`config.mk`:
```
export PLATFORM = ihp-sg13g2
export DESIGN_NAME = unv_shift_seq_flat
export DESIGN_NICKNAME = d
export VERILOG_FILES = /design/src/rtl/unv_shift_seq_pkg.sv /design/src/rtl/unv_shift_seq_if.sv /design/src/rtl/unv_shift_seq_cnt.sv /design/src/rtl/unv_shift_seq.sv /design/src/flat_wrapper.sv
export SDC_FILE = /design/constraint.sdc
export NUM_CORES = 1
export LEC_CHECK = 0
export ABC_AREA = 1
export BUFFER_PORTS_ARGS = -buffer_cell sg13g2_buf_2
export CORE_AREA = 20 20 90 100
export CTS_BUF_LIST = sg13g2_buf_16
export CTS_CLUSTER_SIZE = 5
export DETAILED_ROUTE_END_ITERATION = 8
export DIE_AREA = 0 0 110 120
export GPL_ROUTABILITY_DRIVEN = 0
export GPL_TIMING_DRIVEN = 1
export SYNTH_ARGS = -nofsm -noshare
export SYNTH_HDL_FRONTEND = slang
export SYNTH_SLANG_ARGS = --single-unit
```
`constraint.sdc`:
```
create_clock -name in_clk -period 0.8 [get_ports in_clk]
set_input_delay 0.04 -clock in_clk [delete_from_list [all_inputs] [get_ports in_clk]]
set_output_delay 0.04 -clock in_clk [all_outputs]
set_load 0.05 [all_outputs]
```
`src/rtl/unv_shift_seq_pkg.sv`:
```
// Shared constants, the state encoding and the op-to-mode decode for the unv_shift_seq
// command sequencer.
package unv_shift_pkg;

  localparam logic [1:0] M_HOLD = 2'b00;
  localparam logic [1:0] M_SHR  = 2'b01;
  localparam logic [1:0] M_SHL  = 2'b10;
  localparam logic [1:0] M_LOAD = 2'b11;

  localparam logic [1:0] OP_LOAD = 2'b00;
  localparam logic [1:0] OP_SHR  = 2'b01;
  localparam logic [1:0] OP_SHL  = 2'b10;
  localparam logic [1:0] OP_ROT  = 2'b11;

  typedef enum logic [1:0] {
    IDLE  = 2'b00,
    LOAD  = 2'b01,
    SHIFT = 2'b10,
    DONE  = 2'b11
  } state_t;

  // Rotate right is a right shift whose serial input is fed back from the LSB.
  function automatic logic [1:0] shift_mode(input logic [1:0] op);
    logic [1:0] mode;
    case (op)
      OP_SHR:  mode = M_SHR;
      OP_ROT:  mode = M_SHR;
      OP_SHL:  mode = M_SHL;
      default: mode = M_HOLD;
    endcase
    return mode;
  endfunction

endpackage

```
`src/rtl/unv_shift_seq_if.sv`:
```
// Command and shift-register control bundle between a command source, the sequencer
// and the driven shift register. The sequencer uses the slave modport.
interface unv_shift_seq_if #(
  parameter int W  = 4,
  parameter int CW = 3
);
  logic          in_cmd_valid;
  logic          o_cmd_ready;
  logic [1:0]    in_cmd_op;
  logic [CW-1:0] in_cmd_cnt;
  logic [W-1:0]  in_cmd_data;
  logic          in_cmd_fill;
  logic [W-1:0]  in_q;
  logic [1:0]    o_m;
  logic [W-1:0]  o_l;
  logic          o_sir;
  logic          o_sil;
  logic          o_busy;
  logic          o_done;
  logic [W-1:0]  o_result;

  modport slave (
    input  in_cmd_valid, in_cmd_op, in_cmd_cnt, in_cmd_data, in_cmd_fill, in_q,
    output o_cmd_ready, o_m, o_l, o_sir, o_sil, o_busy, o_done, o_result
  );

  modport master (
    output in_cmd_valid, in_cmd_op, in_cmd_cnt, in_cmd_data, in_cmd_fill, in_q,
    input  o_cmd_ready, o_m, o_l, o_sir, o_sil, o_busy, o_done, o_result
  );
endinterface

```
`src/rtl/unv_shift_seq_cnt.sv`:
```
// Loadable down-counter holding the remaining shift steps; is_one marks the final
// shift cycle.
module unv_shift_cnt #(
  parameter int CW = 3
) (
  input  logic          clk,
  input  logic          rst,
  input  logic          load,
  input  logic          dec,
  input  logic [CW-1:0] load_val,
  output logic          is_one
);

  logic [CW-1:0] count_r;

  // Step counter: load wins over decrement.
  always_ff @(posedge clk) begin
    if (rst) begin
      count_r <= {CW{1'b0}};
    end else if (load) begin
      count_r <= load_val;
    end else if (dec) begin
      count_r <= count_r - CW'(1);
    end else begin
      count_r <= count_r;
    end
  end

  assign is_one = (count_r == CW'(1));

endmodule

```
`src/rtl/unv_shift_seq.sv`:
```
// Command sequencer driving a 4-bit universal shift register (load / shift / rotate).
// Define UNV_SHIFT_SEQ_ROTATE_EN to make op 11 a rotate right; otherwise op 11 is a no-op.
module unv_shift_seq #(
  parameter int W  = 4,
  parameter int CW = 3
) (
  input  logic            in_clk,
  input  logic            in_rst,
  unv_shift_seq_if.slave  bus
);
  import unv_shift_pkg::*;

`ifdef UNV_SHIFT_SEQ_ROTATE_EN
  localparam logic ROT_EN = 1'b1;
`else
  localparam logic ROT_EN = 1'b0;
`endif

  state_t        state_r, state_next_s;
  logic [1:0]    op_r, op_next_s;
  logic [W-1:0]  data_r, data_next_s;
  logic          fill_r, fill_next_s;
  logic          accept_s, cnt_is_one_s, rot_sir_s;
  logic [1:0]    m_r, m_next_s;
  logic [W-1:0]  l_r, l_next_s, result_r;
  logic          sir_r, sir_next_s, sil_r, sil_next_s, busy_r, done_r;

  unv_shift_cnt #(.CW(CW)) u_cnt (
    .clk      (in_clk),
    .rst      (in_rst),
    .load     (accept_s),
    .dec      (state_r == SHIFT),
    .load_val (bus.in_cmd_cnt),
    .is_one   (cnt_is_one_s)
  );

  assign accept_s = bus.in_cmd_valid && (state_r == IDLE);

  // Next state plus the output decode of that next state, so outputs can be registered.
  always_comb begin
    state_next_s = state_r;
    op_next_s    = accept_s ? bus.in_cmd_op   : op_r;
    data_next_s  = accept_s ? bus.in_cmd_data : data_r;
    fill_next_s  = accept_s ? bus.in_cmd_fill : fill_r;
    m_next_s     = M_HOLD;
    l_next_s     = {W{1'b0}};
    sir_next_s   = 1'b0;
    sil_next_s   = 1'b0;
    case (state_r)
      IDLE: begin
        if (!accept_s) begin
          state_next_s = IDLE;
        end else if (bus.in_cmd_op == OP_LOAD) begin
          state_next_s = LOAD;
        end else if ((bus.in_cmd_op == OP_ROT) && !ROT_EN) begin
          state_next_s = DONE;
        end else if (bus.in_cmd_cnt == {CW{1'b0}}) begin
          state_next_s = DONE;
        end else begin
          state_next_s = SHIFT;
        end
      end
      LOAD:    state_next_s = DONE;
      SHIFT:   state_next_s = cnt_is_one_s ? DONE : SHIFT;
      DONE:    state_next_s = IDLE;
      default: state_next_s = IDLE;
    endcase
    case (state_next_s)
      LOAD: begin
        m_next_s = M_LOAD;
        l_next_s = data_next_s;
      end
      SHIFT: begin
        m_next_s = shift_mode(op_next_s);
        if (op_next_s == OP_SHR) begin
          sir_next_s = fill_next_s;
        end else if (op_next_s == OP_SHL) begin
          sil_next_s = fill_next_s;
        end else begin
          sir_next_s = 1'b0;
        end
      end
      default: m_next_s = M_HOLD;
    endcase
  end

  // State, latched command and registered outputs; result captured while in DONE.
  always_ff @(posedge in_clk) begin
    if (in_rst) begin
      state_r  <= IDLE;
      op_r     <= OP_LOAD;
      data_r   <= {W{1'b0}};
      fill_r   <= 1'b0;
      m_r      <= M_HOLD;
      l_r      <= {W{1'b0}};
      sir_r    <= 1'b0;
      sil_r    <= 1'b0;
      busy_r   <= 1'b0;
      done_r   <= 1'b0;
      result_r <= {W{1'b0}};
    end else begin
      state_r  <= state_next_s;
      op_r     <= op_next_s;
      data_r   <= data_next_s;
      fill_r   <= fill_next_s;
      m_r      <= m_next_s;
      l_r      <= l_next_s;
      sir_r    <= sir_next_s;
      sil_r    <= sil_next_s;
      busy_r   <= (state_next_s != IDLE);
      done_r   <= (state_next_s == DONE);
      result_r <= (state_r == DONE) ? bus.in_q : result_r;
    end
  end

  // Rotate feeds the live LSB back into the MSB, so it cannot be registered.
  assign rot_sir_s = ROT_EN && (state_r == SHIFT) && (op_r == OP_ROT) && bus.in_q[0];

  assign bus.o_cmd_ready = (state_r == IDLE);
  assign bus.o_m         = m_r;
  assign bus.o_l         = l_r;
  assign bus.o_sir       = sir_r | rot_sir_s;
  assign bus.o_sil       = sil_r;
  assign bus.o_busy      = busy_r;
  assign bus.o_done      = done_r;
  assign bus.o_result    = result_r;

endmodule

```
`src/flat_wrapper.sv`:
```
// flat-port wrapper written by rule: the top's interface ports become plain ports
module unv_shift_seq_flat import unv_shift_pkg::*;
#(
  parameter int W  = 4,
  parameter int CW = 3
)
  (in_clk, in_rst, bus_in_cmd_valid, bus_in_cmd_op, bus_in_cmd_cnt, bus_in_cmd_data, bus_in_cmd_fill, bus_in_q, bus_o_cmd_ready, bus_o_m, bus_o_l, bus_o_sir, bus_o_sil, bus_o_busy, bus_o_done, bus_o_result);
  unv_shift_seq_if #(.W(W), .CW(CW)) bus_i ();
  input  logic in_clk;
  input  logic in_rst;
  input wire logic [$bits(bus_i.in_cmd_valid)-1:0] bus_in_cmd_valid;
  input wire logic [$bits(bus_i.in_cmd_op)-1:0] bus_in_cmd_op;
  input wire logic [$bits(bus_i.in_cmd_cnt)-1:0] bus_in_cmd_cnt;
  input wire logic [$bits(bus_i.in_cmd_data)-1:0] bus_in_cmd_data;
  input wire logic [$bits(bus_i.in_cmd_fill)-1:0] bus_in_cmd_fill;
  input wire logic [$bits(bus_i.in_q)-1:0] bus_in_q;
  output wire logic [$bits(bus_i.o_cmd_ready)-1:0] bus_o_cmd_ready;
  output wire logic [$bits(bus_i.o_m)-1:0] bus_o_m;
  output wire logic [$bits(bus_i.o_l)-1:0] bus_o_l;
  output wire logic [$bits(bus_i.o_sir)-1:0] bus_o_sir;
  output wire logic [$bits(bus_i.o_sil)-1:0] bus_o_sil;
  output wire logic [$bits(bus_i.o_busy)-1:0] bus_o_busy;
  output wire logic [$bits(bus_i.o_done)-1:0] bus_o_done;
  output wire logic [$bits(bus_i.o_result)-1:0] bus_o_result;
  assign bus_i.in_cmd_valid = bus_in_cmd_valid;
  assign bus_i.in_cmd_op = bus_in_cmd_op;
  assign bus_i.in_cmd_cnt = bus_in_cmd_cnt;
  assign bus_i.in_cmd_data = bus_in_cmd_data;
  assign bus_i.in_cmd_fill = bus_in_cmd_fill;
  assign bus_i.in_q = bus_in_q;
  assign bus_o_cmd_ready = bus_i.o_cmd_ready;
  assign bus_o_m = bus_i.o_m;
  assign bus_o_l = bus_i.o_l;
  assign bus_o_sir = bus_i.o_sir;
  assign bus_o_sil = bus_i.o_sil;
  assign bus_o_busy = bus_i.o_busy;
  assign bus_o_done = bus_i.o_done;
  assign bus_o_result = bus_i.o_result;
  unv_shift_seq #(.W(W), .CW(CW)) u_core (.in_clk(in_clk), .in_rst(in_rst), .bus(bus_i));
endmodule
```
==> results of run 1 <==
[flip-flops by register name, summed over array words and instances (netlist names)]
signal,flops
u_core.bus.o_busy,1
u_core.sir_r,1
u_core.op_r,2
u_core.bus.o_sil,1
u_core.bus.o_done,1
u_core.bus.o_l,4
u_core.state_r,2
u_core.bus.o_result,4
u_core.bus.o_m,2
u_core.u_cnt.count_r,3
u_core.data_r,4
u_core.fill_r,1
[power groups by stage]
stage	Combinational [mW]	Clock, mW	Sequential (mW)
final	0.525	1.30	1.95
after global routing	0.580	1.38	1.96
after CTS	0.522	1.32	1.95
after detailed placement	0.482	0	1.96
after global placement	0.470	0	1.96
after floorplan	0.222	0	2.04
[cell families after synthesis]
family          Yosys count  synth area share, %
compound gates           32                14.44
xor+xnor                  1               0.7042
buf+inv                  24                6.602
flops                    26                61.80
other cells               1               0.3521
simple gates             37                16.11
[area by class of cell]
cell class	instances	area [um2]	share of cell area, %
Tie cell	26	188.7	6.341
Timing Repair Buffer	55	479.0	16.10
Clock inverter	3	16.33	0.5488
Multi-Input combinational cell	70	665.9	22.38
Clock buffer	5	226.8	7.622
Sequential cell	26	1277	42.93
Inverter	22	121.6	4.085
[worst max-delay path: cells and delay by family (launching register included)]
family,cells,cell delay [ps]
simple gates,4,330
flops,1,200
compound gates,2,200
buf+inv,1,100
[final timing paths]
| check | start | endpoint | slack [ps] | cells after the start |
|---|---|---|---|---|
| hold / removal | bus_in_cmd_data[0] | u_core.data_r[0] | 110 | 3 |
| setup reg to reg | u_core.state_r[0] | u_core.bus.o_m[1] | -160 | 7 |
| setup / recovery | u_core.state_r[0] | u_core.bus.o_m[1] | -160 | 7 |
| hold reg to reg | u_core.bus.o_result[0] | u_core.bus.o_result[0] | 290 | 2 |
[metal layers]
metal / up-vias / share of wire [%] / GRT usage [%]
Metal4: 0 / 1.4 / 0
Metal3: 12 / 39 / 6.029
Metal5: - / 0 / 0
Metal2: 400 / 60 / 12.47
Metal1: 560 / - / -
[placed cells by master (no fill, tap or decap), drive strengths merged, types with 2 or more instances in the layout]
master / count
dfrbpq: 26
nand2: 8
a21oi: 16
buf: 60
nor3: 2
nand3: 5
and2: 2
nor2: 10
nor2b: 7
o21ai: 14
inv: 25
tiehi: 26
[metrics by stage]
| step | worst slack [ps] | power (mW) | cells |
|---|---|---|---|
| CTS | -127.9 | 3.796 | 207 |
| global placement | -137.7 | 2.430 | 194 |
| detailed placement | -126.2 | 2.445 | 194 |
| global route | -209.7 | 3.912 | 207 |
| floorplan | -231.1 | 2.264 | 146 |
| finish | -155.4 | 3.771 | 207 |
[repair_timing]
item                       4_1_cts  5_1_grt
pin swaps                        8       10
setup endpoints to repair       19       25
setup buffers                    5        3
hold buffers                     0        0
gates resized for setup          8        5
==> results.ini, run 1 <==
[route]
wl_metal2_mm = 2.291
post_drt_wl_per_cell_um = 18.49
vias = 972
drc_errors = 0
drtIter0Drc = 37
totalWireLength_mm = 3.827
wl_metal4_um = 52
wl_metal3_mm = 1.483
vias_per_cell = 4.696
ant_nets = 0
drtPass1Iterations = 4

[synth]
synth_commonest_cells = dfrbpq_1, inv_1, a21oi_1
ys_seq_elements = 26
synth_cells = 121
yosys_warnings = 1
synth_top_area_share_pct = 61.80
yosysMostFrequentCell = dfrbpq_1
synth_flop_cell = dfrbpq_1
synth_top_cells_by_area = dfrbpq_1, a21oi_1, o21ai_1, inv_1, nor2_1
yosysSeqAreaShare_pct = 61.80
syn_area_per_cell_um2 = 17.03
netlist_area_um2 = 2061
synth_top_area_cell = dfrbpq_1
yosysUniqueCellTypes = 23

[run_status]
violations = negative setup slack
run_status = complete, but fails checks

[cells_and_area]
nNetsFinal = 223
drive_above_1_share_pct = 26.57
final_area_um2 = 2976
fin_util_pct = 56.55
syn_to_final_growth_pct = 44.37
n_fill_cell = 295
diodes = 0

[setup_path]
crit_type = flop to flop
startpoint_type = flop
cp.required_ps = 810
crit_chain = nor2_2 -> nand2_2 -> buf_1 -> o21ai_1 -> nor2_1 -> nand3_1 -> a21oi_1
crit_path_max_incr_delay_ps = 200
critPathSlowestCell = dfrbpq_2
cp_max_fo = 7
worst_setup_path_end_kind = flop
worstPathArrival_ps = 960

[floorplan]
die_area_um2 = 13200
core-area_um2 = 5262
num_io_pins = 32
row_count = 20
well_tap_count = 0
start_util_pct = 39.17
fp.dieH_um = 120
chipWidth_um = 110

[timing]
grt_setup_unrepaired = yes
final.setup.worst_slack_ps = -155.4
tightest_slew_ps = 176.5
drv_fanout = 0
fin_tns_setup_ps = -1902
hold_slack_ps = 114.9
slew_violations = 0
setup_violations = 20
fin_skew_ps = 1.887
min_period_over_period_pct = 119.4
slew_headroom_pct = 92.96
finalCriticalPeriod_ps = 955.4
finalHoldViolations = 0
fmax_ghz = 1.047

[global_route]
antenna_found_initial = 0
grt_pass1_wl_mm = 6.235
gr-total-overflow = 0
grt_max_degree = 9
grtUsageTotal_pct = 4.384
grt_pass1_vias = 1027

[cts]
h-tree-depth = 2
numClockSinks = 26
clk_path_buf_depth = 2
path_clk_slew_ps = 20
cts_root_buffer = buf_16
clk_latency_ps = 130
cts_buffers = 5
cts_tree = done

[power_and_ir_drop]
leakagePower_nw = 159.9
power_switching_mw = 0.7269
pwr-share-clk_pct = 34.4
cellPowerDensity_nw_per_um2 = 1267
power.internal_mw = 3.044
vdd_drop_max_mv = 8.215
power_switching_share_pct = 19.28
pwr-share-comb_pct = 13.9
power_frac_seq_pct = 51.7

[placed_design]
place_hpwl_mm = 3.037
place_area_um2 = 2653
port_buffers = 31

[min_path]
hold_path.class = input port to flop

[run]
maxCapViolations = 0

Note: power is estimated with default switching activity, not from simulation.
==> run 2: changes to the inputs <==
CELL_PAD_IN_SITES_DETAIL_PLACEMENT = 2   (was not set)
CELL_PAD_IN_SITES_GLOBAL_PLACEMENT = 2   (was not set)
CORE_AREA = 20 20 101 111   (was 20 20 90 100)
DIE_AREA = 0 0 121 131   (was 0 0 110 120)
PLACE_DENSITY_LB_ADDON = 0.1   (was not set)
==> run 2 against run 1 <==
Net effect:
- the run still ends with negative setup slack unresolved
- hold slack better by 3.7 ps
- core utilization decreased by 12 points
- non-clock buffer count rose by 13
- cell count is 5.8% higher
- global-route usage is 0.15 points higher
- final area grew 4.7%
- die area grew 20%
- clock-buffer cell count is the same
- power rose by 2.7%
- worst setup slack got worse by 78 ps
- first-iteration DRC count rose by 27%
- combinational power grew 17%
==> results.ini, run 2 (synthesis results as in run 1) <==
[placed_design]
port_buffers = 31  ; unchanged
place_hpwl_mm = 3.914  ; was 3.037 mm

[cts]
cts_root_buffer = buf_16  ; unchanged
clk_latency_ps = 130  ; about the same
cts_buffers = 5  ; unchanged
path_clk_slew_ps = 20  ; about the same
h-tree-depth = 2  ; unchanged
cts.hold.buffers_added = 0  ; unchanged
cts_tree = done  ; unchanged
numClockSinks = 26  ; unchanged
clk_path_buf_depth = 2  ; unchanged

[route]
drtPass1Iterations = 4  ; unchanged
drc_errors = 0  ; unchanged
drtIter0Drc = 47  ; was 37
vias = 1043  ; was 972
vias_per_cell = 4.763  ; was 4.696
ant_nets = 0  ; unchanged
totalWireLength_mm = 5.195  ; was 3.827 mm
post_drt_wl_per_cell_um = 23.72  ; was 18.49 um

[min_path]
min_from = bus_in_q[1]  ; was bus_in_cmd_data[0]
hold_path.class = input port to flop  ; unchanged
hold_path_end = u_core.bus.o_result[1]  ; was u_core.data_r[0]
holdPathStages = 3  ; unchanged

[timing]
final.setup.worst_slack_ps = -233.5  ; was -155.4 ps
drv_fanout = 0  ; unchanged
fin_tns_setup_ps = -3191  ; was -1902 ps
finalCriticalPeriod_ps = 1034  ; was 955.4 ps
slew_headroom_pct = 92.65  ; was 92.96%
setup_violations = 24  ; was 20
grt_setup_unrepaired = yes  ; unchanged
fmax_ghz = 0.9676  ; was 1.047 GHz
tightest_slew_ps = 184.4  ; was 176.5 ps
hold_slack_ps = 118.6  ; was 114.9 ps
fin_skew_ps = 1.306  ; was 1.887 ps
finalHoldViolations = 0  ; unchanged
min_period_over_period_pct = 129.2  ; was 119.4%
slew_violations = 0  ; unchanged

[cells_and_area]
diodes = 0  ; unchanged
final_cell_mix = buf_2, buf_1, tiehi  ; was buf_2, tiehi, inv_1, dfrbpq_1, buf_1
nNetsFinal = 236  ; was 223
syn_to_final_growth_pct = 51.14  ; was 44.37%
multi_input_area_um2 = 694.9  ; was 665.9 um2
n_fill_cell = 484  ; was 295
drive_above_1_share_pct = 31.05  ; was 26.57%
seq_area_um2 = 1277  ; unchanged
final_common_cell = buf_2  ; unchanged

[global_route]
grt_pass1_wl_mm = 7.747  ; was 6.235 mm
gr-usage-metal4_pct = 0  ; unchanged
gr-total-overflow = 0  ; unchanged
grt_pass1_vias = 1141  ; was 1027
grt_max_degree = 9  ; unchanged
grt.metal2_usage_pct = 12.73  ; was 12.47%
use_metal3_pct = 6.113  ; was 6.029%
grtUsageTotal_pct = 4.535  ; was 4.384%
grt.busiest_layer = Metal2  ; unchanged
antenna_found_initial = 0  ; unchanged

[setup_path]
worst_setup_path_end_kind = flop  ; unchanged
startpoint_type = flop  ; unchanged
rrSetupSlack_ps = -230  ; was -160 ps
crit_type = flop to flop  ; unchanged
cp_max_fo = 5  ; was 7
crit_path_max_incr_delay_ps = 200  ; about the same
rr_startpoint = u_core.state_r[0]  ; unchanged
worstPathArrival_ps = 1040  ; was 960 ps
regToRegEndpoint = u_core.bus.o_m[1]  ; unchanged
cpMostUsedCell = nand3_1
rr_worst_depth = 8  ; was 7
cp.required_ps = 800  ; was 810 ps
critPathSlowestCell = dfrbpq_2  ; unchanged
crit_chain = buf_2 -> nor3_2 -> nand2_1 -> nand3_1 -> nor2b_2 -> buf_1 -> nand3_1 -> a21oi_1  ; was nor2_2 -> nand2_2 -> buf_1 -> o21ai_1 -> nor2_1 -> nand3_1 -> a21oi_1

[power_and_ir_drop]
pwr-share-comb_pct = 15.8  ; was 13.9%
power_switching_share_pct = 20.54  ; was 19.28%
vdd_drop_max_mv = 7.004  ; was 8.215 mV
power_frac_seq_pct = 50.3  ; was 51.7%
leakagePower_nw = 254.4  ; was 159.9 nW
power_switching_mw = 0.7952  ; was 0.7269 mW
cellPowerDensity_nw_per_um2 = 1243  ; was 1267 nW/um2
power_mw = 3.871  ; was 3.771 mW
pwr-share-clk_pct = 33.8  ; was 34.4%
power.internal_mw = 3.075  ; was 3.044 mW

[floorplan]
row_count = 23  ; was 20
chipWidth_um = 121  ; was 110 um
well_tap_count = 0  ; unchanged
die_area_um2 = 15850  ; was 13200 um2
start_util_pct = 29.40  ; was 39.17%
fp.dieH_um = 131  ; was 120 um
core-area_um2 = 7011  ; was 5262 um2
num_io_pins = 32  ; unchanged

[run_status]
run_status = complete, but fails checks  ; unchanged
violations = negative setup slack  ; unchanged

[run]
maxCapViolations = 0  ; unchanged

## run 2: layout make-up
| type | count | area share [%] |
|---|---|---|
| sequential | 26 | 41.00 |
| timing repair buffer | 68 | 18.99 |
| multi-input combinational | 70 | 22.31 |
| clock inverter | 2 | 0.3494 |
| clock buffer | 5 | 7.280 |
| inverter | 22 | 4.019 |
| tie | 26 | 6.057 |
## run 2: layer usage
metal | routed length [um] | vias to the layer above
Metal1 | - | 584
Metal4 | 62 | 0
Metal2 | 3167 | 451
Metal5 | 0 | -
Metal3 | 1965 | 8
## run 2: worst max path at each step
stage | from | to | slack [ps] | cells past startpoint
after detailed placement | u_core.state_r[0] | u_core.bus.o_l[2] | -190 | 6
final | u_core.state_r[0] | u_core.bus.o_m[1] | -230 | 8
after CTS | u_core.state_r[1] | u_core.bus.o_m[0] | -180 | 6
after global routing | u_core.state_r[0] | u_core.bus.o_m[1] | -320 | 8
after floorplan | u_core.state_r[0] | u_core.bus.o_m[1] | -230 | 7
after global placement | u_core.state_r[0] | u_core.bus.o_m[0] | -150 | 6
## run 2: power by group through the flow
stage          clock network, mW  logic [mW]  registers [mW]
6_report                    1.31       0.613            1.95
5_1_grt                     1.38       0.673            1.95
4_1_cts                     1.33       0.547            1.95
3_5_place_dp                   0       0.514            1.96
3_3_place_gp                   0       0.491            1.96
2_1_floorplan                  0       0.222            2.04
## run 2: worst max-delay path: cells and delay by family (launching register included)
kind | cells | cell delay, ps
buffers and inverters | 2 | 200
and+or+nand+nor | 5 | 400
AOI/OAI and AO/OA | 1 | 90
DFF | 1 | 200
## run 2: per-stage QoR
step | worst slack, ps | utilization, % | instance area [um2] | instances
finish | -233.5 | 44.44 | 3115 | 219
global route | -320.5 | 44.44 | 3115 | 219
CTS | -181.5 | 42.47 | 2977 | 209
detailed placement | -190.5 | 38.30 | 2685 | 199
global placement | -149.6 | 38.30 | 2685 | 199
floorplan | -231.1 | - | 2246 | 146
## run 2: timing repair
item	4_1_cts	5_1_grt
pin swaps	6	9
setup buffers	8	13
endpoints found under the setup margin	21	27
cloned	0	0
resized for setup	11	16
==> run 3: changes to the inputs <==
ABC_AREA = not set   (was 1)
CORE_AREA = 20 20 102 113   (was 20 20 101 111)
DIE_AREA = 0 0 122 133   (was 0 0 121 131)
==> run 3 against run 2 <==
Net effect:
- critical path type unchanged
- register-to-register slack worse by 20 ps
- largest cell class unchanged
- critical path depth unchanged
- sequential share of layout area decreased by 4.6 points
- power is 2.7% higher
- the flow still finishes with violations (negative setup slack)
- core utilization increased by 5.0 points
- die area up 2.4%
==> results.ini, run 3 <==
[placed_design]
dp.cells = 210  ; was 199
dp_slack_ps = -275.1  ; was -190.5 ps
port_buffers = 31  ; unchanged
place_area_um2 = 2876  ; was 2685 um2
place_hpwl_mm = 4.149  ; was 3.914 mm

[power_and_ir_drop]
leakagePower_nw = 246.0  ; was 254.4 nW
power.internal_mw = 3.168  ; was 3.075 mW
power_frac_seq_pct = 48.2  ; was 50.3%
power_switching_mw = 0.8082  ; was 0.7952 mW
pwr-share-comb_pct = 18.8  ; was 15.8%
cellPowerDensity_nw_per_um2 = 1134  ; was 1243 nW/um2
pwr-share-clk_pct = 33.0  ; was 33.8%
power_switching_share_pct = 20.32  ; was 20.54%
vdd_drop_max_mv = 6.893  ; was 7.004 mV

[cells_and_area]
diodes = 0  ; unchanged
final_common_cell = buf_2  ; unchanged
n_fill_cell = 458  ; was 484
nNetsFinal = 246  ; was 236
drive_above_1_share_pct = 38.86  ; was 31.05%
final_cell_mix = buf_2, buf_1, tiehi  ; unchanged
final_area_um2 = 3507  ; was 3115 um2
fin_util_pct = 49.44  ; was 44.44%
syn_to_final_growth_pct = 57.28  ; was 51.14%
instances_no_fill = 229  ; was 219

[run]
maxCapViolations = 0  ; unchanged

[route]
totalWireLength_mm = 5.890  ; was 5.195 mm
drc_errors = 0  ; unchanged
post_drt_wl_per_cell_um = 25.72  ; was 23.72 um
drtIter0Drc = 40  ; was 47
wl_metal3_mm = 2.235  ; was 1.965 mm
drtPass1Iterations = 4  ; unchanged
vias = 1148  ; was 1043
wl_metal4_um = 33  ; was 62 um
vias_per_cell = 5.013  ; was 4.763
wl_metal2_mm = 3.621  ; was 3.167 mm
ant_nets = 0  ; unchanged

[setup_path]
cp.required_ps = 800  ; about the same
startpoint_type = flop  ; unchanged
crit_chain = or2_1 -> buf_8 -> inv_8 -> buf_1 -> nand3_1 -> a21oi_2 -> nand2_1 -> o21ai_1  ; was buf_2 -> nor3_2 -> nand2_1 -> nand3_1 -> nor2b_2 -> buf_1 -> nand3_1 -> a21oi_1
path_delay_family = simple AND/OR/NAND/NOR gates  ; unchanged
worstPathArrival_ps = 1060  ; was 1040 ps
crit_type = flop to flop  ; unchanged
path_buf_inv = 3  ; was 2
worst_setup_path_end_kind = flop  ; unchanged
critPathSlowestCell = dfrbpq_2  ; unchanged
crit_path_max_incr_delay_ps = 200  ; about the same
cp_max_fo = 5  ; unchanged

[synth]
yosysSeqAreaShare_pct = 57.12  ; was 61.80%
yosysUniqueCellTypes = 26  ; was 23
yosys_warnings = 1  ; unchanged
synth_flop_cell = dfrbpq_1  ; unchanged
netlist_area_um2 = 2230  ; was 2061 um2
synth_top_cells_by_area = dfrbpq_1, nand2_1, a21oi_1, o21ai_1, nor2_1  ; was dfrbpq_1, a21oi_1, o21ai_1, inv_1, nor2_1
ys_seq_elements = 26  ; unchanged
synth_top_area_cell = dfrbpq_1  ; unchanged
yosysMostFrequentCell = dfrbpq_1  ; unchanged
synth_commonest_cells = dfrbpq_1, nand2_1, a21oi_1  ; was dfrbpq_1, inv_1, a21oi_1
synth_top_area_share_pct = 57.12  ; was 61.80%
synth_cells = 128  ; was 121
syn_area_per_cell_um2 = 17.42  ; was 17.03 um2

[timing]
grt_setup_unrepaired = yes  ; unchanged
finalCriticalPeriod_ps = 1058  ; was 1034 ps
fin_skew_ps = 2.654  ; was 1.306 ps
drv_fanout = 0  ; unchanged
hold_slack_ps = 65.94  ; was 118.6 ps
fmax_ghz = 0.9451  ; was 0.9676 GHz
setup_violations = 21  ; was 24
slew_violations = 0  ; unchanged
min_period_over_period_pct = 132.3  ; was 129.2%
final.setup.worst_slack_ps = -258.1  ; was -233.5 ps
tightest_slew_ps = 209.6  ; was 184.4 ps
finalHoldViolations = 0  ; unchanged
slew_headroom_pct = 91.64  ; was 92.65%

[cts]
cts_root_buffer = buf_16  ; unchanged
h-tree-depth = 2  ; unchanged
clk_latency_ps = 140  ; was 130 ps
cts_buffers = 5  ; unchanged
clk_path_buf_depth = 2  ; unchanged
numClockSinks = 26  ; unchanged
path_clk_slew_ps = 20  ; about the same
cts_tree = done  ; unchanged

[run_status]
run_status = complete, but fails checks  ; unchanged
violations = negative setup slack  ; unchanged

[floorplan]
core-area_um2 = 7094  ; was 7011 um2
well_tap_count = 0  ; unchanged
start_util_pct = 31.43  ; was 29.40%
die_area_um2 = 16230  ; was 15850 um2
num_io_pins = 32  ; unchanged
fp.dieH_um = 133  ; was 131 um
row_count = 23  ; unchanged
chipWidth_um = 122  ; was 121 um

[global_route]
gr-total-overflow = 0  ; unchanged
grt_pass1_vias = 1223  ; was 1141
grtUsageTotal_pct = 4.849  ; was 4.535%
grt_pass1_wl_mm = 8.251  ; was 7.747 mm
antenna_found_initial = 0  ; unchanged
grt_max_degree = 9  ; unchanged

[min_path]
hold_path.class = input port to flop  ; unchanged

## run 3: cell count changes in the layout (fill, tap and decap cells not counted), sizes merged, moves of 2 or more
cell / change
nor4: +3
nand2: +15
buf: +6
o21ai: -5
nor2b: -3
xor2: +2
inv: -12
nand3b: +2
nor2: -2
and2: +2
## run 3: kinds of logic after synthesis
kind of cell / share of synthesized area (%)
mux: 0.8950
flops: 57.12
other cells: 0.3255
simple gates: 21.81
compound gates: 11.80
xor+xnor: 1.302
buf+inv: 6.753
## run 3: what timing repair did
item                       CTS  global route
setup buffers                9             6
setup endpoints to repair   26            26
pin swaps                   16            10
hold buffers                 0             0
cloned                       0             0
resized for setup           37            16
## run 3: final timing paths
check | slack (ps) | to | depth (start not counted) | startpoint
max | -260 | u_core.bus.o_m[0] | 8 | u_core.state_r[0]
max reg2reg | -260 | u_core.bus.o_m[0] | 8 | u_core.state_r[0]
min reg2reg | 290 | u_core.data_r[2] | 2 | u_core.data_r[2]
min | 70 | u_core.data_r[2] | 2 | in_rst
## run 3: power groups by stage
| stage | clock (mW) | sequential (mW) | combinational [mW] |
|---|---|---|---|
| floorplan | 0 | 1.97 | 0.263 |
| global placement | 0 | 1.92 | 0.503 |
| detailed placement | 0 | 1.92 | 0.517 |
| CTS | 1.33 | 1.92 | 0.645 |
| global route | 1.38 | 1.92 | 0.807 |
| finish | 1.31 | 1.92 | 0.748 |
## run 3: layout make-up
type                    count  area [um2]  area share (%)
flip-flops and latches     26        1277           36.42
multi-input cells          86       916.3           26.13
repair buffers             74       805.6           22.97
clock buffers               5       226.8           6.467
tie cells                  26       188.7           5.380
inverters                  10       81.65           2.328
clock inverters             2       10.89          0.3104
## run 3: worst reg2reg max path, stage delays in order (launching register included)
cell      delay, ps
dfrbpq_2        200
or2_1           140
buf_8           100
inv_8            30
buf_1            80
nand3_1         130
a21oi_2         100
nand2_1          90
o21ai_1          60
## run 3: per-stage QoR
stage / power, mW / TNS [ps]
global route: 4.110 / -4362
floorplan: 2.238 / -1987
CTS: 3.895 / -2438
finish: 3.977 / -3074
global placement: 2.422 / -2969
detailed placement: 2.439 / -4039
## run 3: layer usage
metal / GRT usage (%) / share of wire (%)
Metal5: 0 / 0
Metal3: 6.576 / 38
Metal4: 0 / 0.56
Metal2: 13.55 / 61
